`config.mk`:
```
export PLATFORM = asap7
export DESIGN_NAME = ram8_bank
export DESIGN_NICKNAME = d
export VERILOG_FILES = /design/src/rtl/ram8_bank.sv
export SDC_FILE = /design/constraint.sdc
export NUM_CORES = 1
export LEC_CHECK = 0
export BUFFER_PORTS_ARGS = -buffer_cell BUFx2_ASAP7_75t_R
export CORE_MARGIN = 1
export CORE_UTILIZATION = 60
export CORNER = TC
export DETAILED_ROUTE_END_ITERATION = 12
export GPL_ROUTABILITY_DRIVEN = 0
export HOLD_SLACK_MARGIN = 3.0
export PLACE_DENSITY_LB_ADDON = 0.1
export SETUP_SLACK_MARGIN = 10.0
export SYNTH_ARGS = -nofsm -noshare
export SYNTH_HDL_FRONTEND = slang
export SYNTH_SLANG_ARGS = --single-unit
```
`constraint.sdc`:
```
# times in ps, capacitances in fF
create_clock -name clk -period 435 [get_ports clk]
set_input_delay 0 -clock clk [delete_from_list [all_inputs] [get_ports clk]]
set_output_delay 0 -clock clk [all_outputs]
set_load 0.5 [all_outputs]
```
`src/rtl/ram8_bank.sv`:
```
// ram8_bank: eight-word register bank with a registered read port and a
// clear sequencer that walks every word to CLEAR_VAL.
//
// Optional build macro: RAM8_WRITE_THROUGH_EN
//   defined   - a same-cycle load and rd_en returns the new data (in) on out
//   undefined - read-before-write, so out returns the old word
//
// Ports:
//   clk       rising-edge clock
//   rst_n     asynchronous active-low reset (all words, out and FSM to 0)
//   in        write data
//   address   word select for both write and read
//   load      write strobe, writes in to word[address] at clk rise
//   rd_en     read request for word[address]
//   clear     starts the 8-cycle clear sequence (pulse or level)
//   busy      high while the clear sequence runs
//   out       registered read data, holds until the next accepted read
//   out_valid one-cycle pulse when out holds fresh read data
module ram8_bank #(
    parameter int              WIDTH     = 16,
    parameter logic [WIDTH-1:0] CLEAR_VAL = '0
) (
    input  logic             clk,
    input  logic             rst_n,
    input  logic [WIDTH-1:0] in,
    input  logic [2:0]       address,
    input  logic             load,
    input  logic             rd_en,
    input  logic             clear,
    output logic             busy,
    output logic [WIDTH-1:0] out,
    output logic             out_valid
);

    typedef enum logic {
        IDLE  = 1'b0,
        CLEAR = 1'b1
    } state_t;

    state_t           state, state_nx;
    logic [2:0]       cnt, cnt_nx;
    logic [WIDTH-1:0] words [8];

    logic [7:0]       wr_sel;
    logic [WIDTH-1:0] wr_data;
    logic             rd_ok;
    logic [WIDTH-1:0] rd_data;

    // NOTE: every signal gets a default at the top of the block so no path
    // through the case leaves it unassigned and infers a latch.
    always_comb begin
        state_nx = state;
        cnt_nx   = cnt;
        wr_sel   = '0;
        wr_data  = in;
        rd_ok    = 1'b0;
        unique case (state)
            IDLE: begin
                if (clear) begin
                    // Clear wins: same-cycle load and rd_en are discarded.
                    state_nx = CLEAR;
                    cnt_nx   = 3'd0;
                end else begin
                    wr_sel = load ? (8'b1 << address) : 8'b0;
                    rd_ok  = rd_en;
                end
            end
            CLEAR: begin
                wr_sel  = 8'b1 << cnt;
                wr_data = CLEAR_VAL;
                cnt_nx  = cnt + 3'd1;
                if (cnt == 3'd7) begin
                    state_nx = IDLE;
                end
            end
            default: state_nx = IDLE;
        endcase
    end

    // Only one address port exists, so a load and a read in the same cycle
    // always target the same word.
`ifdef RAM8_WRITE_THROUGH_EN
    assign rd_data = load ? in : words[address];
`else
    assign rd_data = words[address];
`endif

    assign busy = (state == CLEAR);

    // NOTE: sequential state uses non-blocking assignments so every register
    // samples pre-edge values; this is what makes read-before-write work.
    always_ff @(posedge clk or negedge rst_n) begin
        if (!rst_n) begin
            state     <= IDLE;
            cnt       <= 3'd0;
            out       <= '0;
            out_valid <= 1'b0;
        end else begin
            state     <= state_nx;
            cnt       <= cnt_nx;
            out_valid <= rd_ok;
            if (rd_ok) begin
                out <= rd_data;
            end
        end
    end

    // NOTE: the storage words are reset explicitly because reset must leave
    // every word at 0; this is a flop array, not an inferred RAM macro.
    always_ff @(posedge clk or negedge rst_n) begin
        if (!rst_n) begin
            for (int i = 0; i < 8; i++) begin
                words[i] <= '0;
            end
        end else begin
            for (int i = 0; i < 8; i++) begin
                if (wr_sel[i]) begin
                    words[i] <= wr_data;
                end
            end
        end
    end

endmodule

```
==> results of run 1 <==
-- cells by family (layout without fill, tap and decap cells) --
family                 after synthesis  count (layout)  share of synthesized area [%]
AO/OA/AOI/OAI                      218             218                           19.3
AND/OR/NAND/NOR                    253             253                           20.4
other                                1             149                         0.0371
flip-flops                         149             149                           47.9
XOR/XNOR                             1               1                          0.136
buffers and inverters              239             332                           12.2
-- power by group --
part / internal [mW] / switching [mW] / leakage [nW]
clock: 0.238 / 0.157 / 7.76
combinational: 0.113 / 0.197 / 69.0
sequential: 0.318 / 0.0300 / 21.7
total: 0.670 / 0.384 / 98.5
-- layout make-up --
cell class	instances	area (um2)	share of cell area, %
multi-input cells	472	47.0	34.6
clock buffers	26	4.99	3.67
repair buffers	130	9.99	7.35
flip-flops and latches	149	56.5	41.6
well taps	102	2.97	2.19
inverters	171	7.60	5.59
tie cells	149	6.52	4.80
clock inverters	5	0.379	0.279
-- sequential cells by signal, summed over array words and instances (netlist names) --
| name | count |
|---|---|
| busy | 1 |
| out_valid | 1 |
| words | 128 |
| cnt | 3 |
| out | 16 |
-- worst max-delay path, cell delays in order, from the launching register on --
cell and delay (ps):
DFFASRHQNx1 81, BUFx6f 47, AND2x4 79, AOI22x1 73, AO21x2 41
-- metal layers --
| layer | GRT usage, % | part of all wire, % |
|---|---|---|
| M7 | 0.132 | 0.11 |
| M6 | 0 | 0 |
| M5 | 3.67 | 2.8 |
| M4 | 3.24 | 14 |
| M3 | 26.6 | 51 |
| M2 | 29.6 | 33 |
-- synth_stat cells, drive strengths merged --
master / number / area share (%)
AND2: 5 / 0.47
AND3: 83 / 6.2
AND4: 36 / 3.1
AND5: 5 / 1.2
AO21: 112 / 8.7
AO32: 2 / 0.20
AOI21: 2 / 0.20
AOI22: 3 / 0.37
BUF: 68 / 5.8
DFFASRHQN: 149 / 48
INV: 171 / 6.4
NAND2: 66 / 4.9
NOR2: 6 / 0.59
OA211: 80 / 7.9
OAI21: 18 / 1.8
OAI22: 1 / 0.12
OR3: 49 / 3.6
OR4: 2 / 0.20
OR5: 1 / 0.11
TIEHI: 1 / 0.037
XNOR2: 1 / 0.14
-- timing repair --
item,4_1_cts,5_1_grt
setup endpoints to repair,0,0
hold buffers,77,0
endpoints found under the hold margin,218,0
-- how the worst max path moves through the flow --
stage | cells past startpoint | end | from | slack (ps)
after global routing | 4 | words[41] | busy | 45
final | 4 | words[39] | busy | 24
after CTS | 4 | words[41] | busy | 78
after floorplan | 7 | words[85] | busy | 188
after detailed placement | 4 | words[41] | busy | 82
after global placement | 4 | words[42] | busy | 83
==> results_dict.tcl, run 1 <==
set metrics [dict create \
    outcome "complete, no violations" \
    final_common_cell "INVx1" \
    drv_cap 0 \
    wl_m2_um 883 \
    route.m3.wl_um 1370 \
    htree_levels 4 \
    rows 51 \
    nets 1114 \
    hp-class "in -> async" \
    leakage_nw 98.5 \
    syn_to_final_growth_pct 15.3 \
    max_clock_freq_mhz 2430 \
    final_max_slew_viol_count 0 \
    path_max_fanout 100 \
    p_per_area_nw_per_um2 7750 \
    place_area_um2 125 \
    relSlewSlack_pct 28.4 \
    io_pins 42 \
    worstRegToRegCells 4 \
    holdWs_ps 5.21 \
    startpoint_type "flop" \
    route.vias.total 8916 \
    final_util_pct 70.6 \
    firstDrtPassIters 6 \
    fin_crit_ps 411 \
    worstMarginPinSlew_ps 229 \
    fp.dieW_um 16.0 \
    dp.cells 1096 \
    reg2reg_to "words[39]" \
    core_um2 193 \
    synth-seq-area-share_pct 47.9 \
    dpl.hpwl_um 1560 \
    worst_slack_ps 23.9 \
    total_power_mw 1.05 \
    insertion_delay_ps 86 \
    drive_gt1_share_pct 26.8 \
    ys_warn_count 1 \
    end_kind "flop" \
    hold_violations 0 \
    syn_area_um2 118 \
    routedWlPerCell_um 2.25 \
    nFillCells 1032 \
    clk_pin_slew_ps 16 \
    finalSetupTns_ps 0 \
    cts_setup_buffers 0 \
    antenna_cells 0 \
    clockRootBuffer "BUFx4" \
    ys_seq_elements 149 \
    cts_tree "built" \
    fin_cells 1204 \
    vdd_drop_max_mv 3.42 \
    syn_area_per_cell_um2 0.137 \
    crit_type "reg -> reg" \
    clock_sinks 149 \
    r2r_setup_slack_ps 24 \
    stdcell_area_um2 136 \
    cp.arrival_ps 474 \
    crit_required_ps 498 \
    m4_length_um 369 \
    die-area_um2 257 \
    synthDistinctLibCells 31 \
    start_util_pct 61.2 \
    r2r-start "busy" \
    grt_pass1_vias 8017 \
    cts_max_path_buffers 2 \
    totalWireLength_um 2710 \
    setup_violations 0 \
    grt_overflow 0 \
    synthCells 861 \
    grt_usage_pct 12.9 \
    rsz0062_at_grt "no" \
    layout_common_cells "INVx1 (166), DFFASRHQNx1 (149), TIEHIx1 (149)" \
    die_y_um 16.0 \
    routed_via_density 7.41 \
    preCtsSetupSlack_ps 81.7 \
    ant_nets 0 \
    grt_max_degree 101 \
    drc 0 \
    fin_skew_ps 6.66 \
    port_buffers 41 \
    grt_pass1_wl_um 4160 \
    cts_buffers 17 \
    drt_iter0_markers 330 \
    finalCritPeriodShare_pct 94.5 \
]
Note: power is estimated with default switching activity, not from simulation.
==> inputs of run 2 (changes only) <==
--- a/config.mk
+++ b/config.mk
@@ -5,10 +5,12 @@
 export SDC_FILE = /design/constraint.sdc
 export NUM_CORES = 1
 export LEC_CHECK = 0
+export ABC_AREA = 1
 export BUFFER_PORTS_ARGS = -buffer_cell BUFx2_ASAP7_75t_R
 export CORE_MARGIN = 1
 export CORE_UTILIZATION = 60
 export CORNER = TC
+export CTS_CLUSTER_SIZE = 20
 export DETAILED_ROUTE_END_ITERATION = 12
 export GPL_ROUTABILITY_DRIVEN = 0
 export HOLD_SLACK_MARGIN = 3.0
==> results_dict.tcl, run 2 <==
set metrics [dict create \
    yosys-top-cells-count "OAI21x1 (209), NAND2x1 (206), DFFASRHQNx1 (149)" \
    path_cells "INVx4 -> OR3x1 -> OAI21x1 -> BUFx6f -> NAND2x1 -> OAI21x1" \
    path_delay_family "compound AO/OA/AOI/OAI gates" \
    die_y_um 16.3 \
    syn_to_final_growth_pct 15.8 \
    nets 1087 \
    finalCritPeriodShare_pct 72.7 \
    synth_most_common_cell "OAI21x1" \
    holdWs_ps 5.16 \
    grt_overflow 0 \
    m4_length_um 304 \
    routedWlPerCell_um 2.09 \
    insertion_delay_ps 84 \
    outcome "complete, no violations" \
    crit_type "reg -> reg" \
    vdd_drop_max_mv 4.74 \
    cellInternalPower_mw 1.02 \
    p_per_area_nw_per_um2 12200 \
    largest_reg_flops 128 \
    relSlewSlack_pct 39.1 \
    drv_cap 0 \
    drt_iter0_markers 124 \
    largest-register "words" \
    dpl.hpwl_um 1660 \
    cts_buffers 17 \
    place_area_um2 132 \
    route.m3.wl_um 1270 \
    firstDrtPassIters 4 \
    path_max_fanout 15 \
    grt_max_degree 89 \
    ctsHoldBuffers 49 \
    die-area_um2 264 \
    ys_seq_elements 149 \
    layout_common_cells "OAI21x1 (209), NAND2x1 (206), DFFASRHQNx1 (149), TIEHIx1 (149), BUFx2 (88)" \
    cts_max_path_buffers 2 \
    synthDistinctLibCells 21 \
    worst_slack_ps 119 \
    synthCells 830 \
    max_stage_delay_ps 70 \
    cts_tree "built" \
    grt_pass1_vias 7604 \
    drive_gt1_share_pct 17.4 \
    clk_pin_slew_ps 15 \
    stdcell_area_um2 141 \
    rsz0062_at_grt "no" \
    final_common_cell "OAI21x1" \
    rows 52 \
    ys_warn_count 1 \
    final_util_pct 70.8 \
    p_sw_share_pct 40.7 \
    synth_area_leaders "DFFASRHQNx1 (46%), OAI21x1 (20%), NAND2x1 (15%)" \
    drc 0 \
    fp.dieW_um 16.3 \
    final_max_slew_viol_count 0 \
    io_pins 42 \
    crit_path_top_delay_cell "DFFASRHQNx1" \
    clock_sinks 149 \
    synthArstFlopShare_pct 100 \
    core_um2 199 \
    fin_crit_ps 316 \
    end_kind "flop" \
    htree_levels 4 \
    ant_nets 0 \
    grt_pass1_wl_um 3970 \
    wl_m2_um 826 \
    port_buffers 41 \
    p_sw_mw 0.699 \
    hold_violations 0 \
    routed_via_density 6.83 \
    max_clock_freq_mhz 3160 \
    totalWireLength_um 2460 \
    cpMostUsedCell "OAI21x1" \
    cp_num_buf_inv 2 \
    seqPwrFrac_pct 39.4 \
    synth_area_leader_cell "DFFASRHQNx1" \
    clockPowerShare_pct 23.2 \
    antenna_cells 0 \
    crit_required_ps 497 \
    syn_area_um2 122 \
    clockRootBuffer "BUFx4" \
    synth-seq-area-share_pct 46.3 \
    finalSetupTns_ps 0 \
    reg_top3 "words (128), out (16), cnt (3)" \
    fin_skew_ps 5.63 \
    preCtsSetupSlack_ps 119 \
    hp-class "in -> reg" \
    cp.arrival_ps 378 \
    route.vias.total 8048 \
    cts_setup_buffers 0 \
    worstMarginPinSlew_ps 195 \
    ys.flop_type "DFFASRHQNx1" \
    comb_power_share_pct 37.4 \
    yosysTopAreaCellShare_pct 46.3 \
    setup_violations 0 \
    grt_usage_pct 12.0 \
    leakage_nw 102 \
    start_util_pct 61.1 \
    startpoint_type "flop" \
    syn_area_per_cell_um2 0.147 \
]
[run 2: kinds of logic (layout without fill, tap and decap cells)]
group | Yosys count | in the layout | share of synthesized area, %
simple gates | 326 | 326 | 24.4
flops | 149 | 149 | 46.3
other cells | 1 | 149 | 0.0359
compound gates | 236 | 236 | 22.4
buf+inv | 118 | 215 | 6.84
[run 2: tightest hold or removal path: cells and delay by family]
family,cells,cell delay (ps)
and+or+nand+nor,2,29
buffers and inverters,1,32
AOI/OAI and AO/OA,3,35
[run 2: final timing paths]
check                      startpoint          to  slack [ps]  cells past startpoint
max reg2reg                      busy  words[113]         119                      6
min                        address[0]     out[10]           5                      6
max                              busy  words[113]         119                      6
min in group asynchronous       rst_n  words[106]          15                      7
max in group asynchronous       rst_n  words[120]         337                      7
min reg2reg                 words[88]   words[88]          55                      1
[run 2: metal layers]
layer / up-vias / share of wire, % / GRT usage (%)
M3: 507 / 52 / 25.0
M1: 2962 / - / -
M5: 0 / 2.2 / 2.69
M4: 49 / 12 / 2.75
M2: 4530 / 34 / 28.2
M6: 0 / 0 / 0
M7: - / 0 / 0
[run 2: power by group through the flow]
stage | logic, mW | clock network (mW) | registers, mW
after floorplan | 0.561 | 0 | 0.667
after global placement | 0.624 | 0 | 0.682
after detailed placement | 0.631 | 0 | 0.684
after CTS | 0.645 | 0.400 | 0.676
after global routing | 0.678 | 0.414 | 0.686
final | 0.642 | 0.399 | 0.676
[run 2: layout make-up]
type                       count  area (um2)
fill                        1065        58.2
multi-input combinational    562        57.0
tap                          104        3.03
clock inverter                 5       0.365
inverter                      68        3.09
tie                          149        6.52
timing repair buffer         116        9.55
clock buffer                  26        5.09
sequential                   149        56.5
[run 2: through the flow]
stage	power [mW]	cells
2_1_floorplan	1.23	978
3_3_place_gp	1.31	1099
3_5_place_dp	1.32	1099
4_1_cts	1.72	1179
5_1_grt	1.78	1179
6_report	1.72	1179
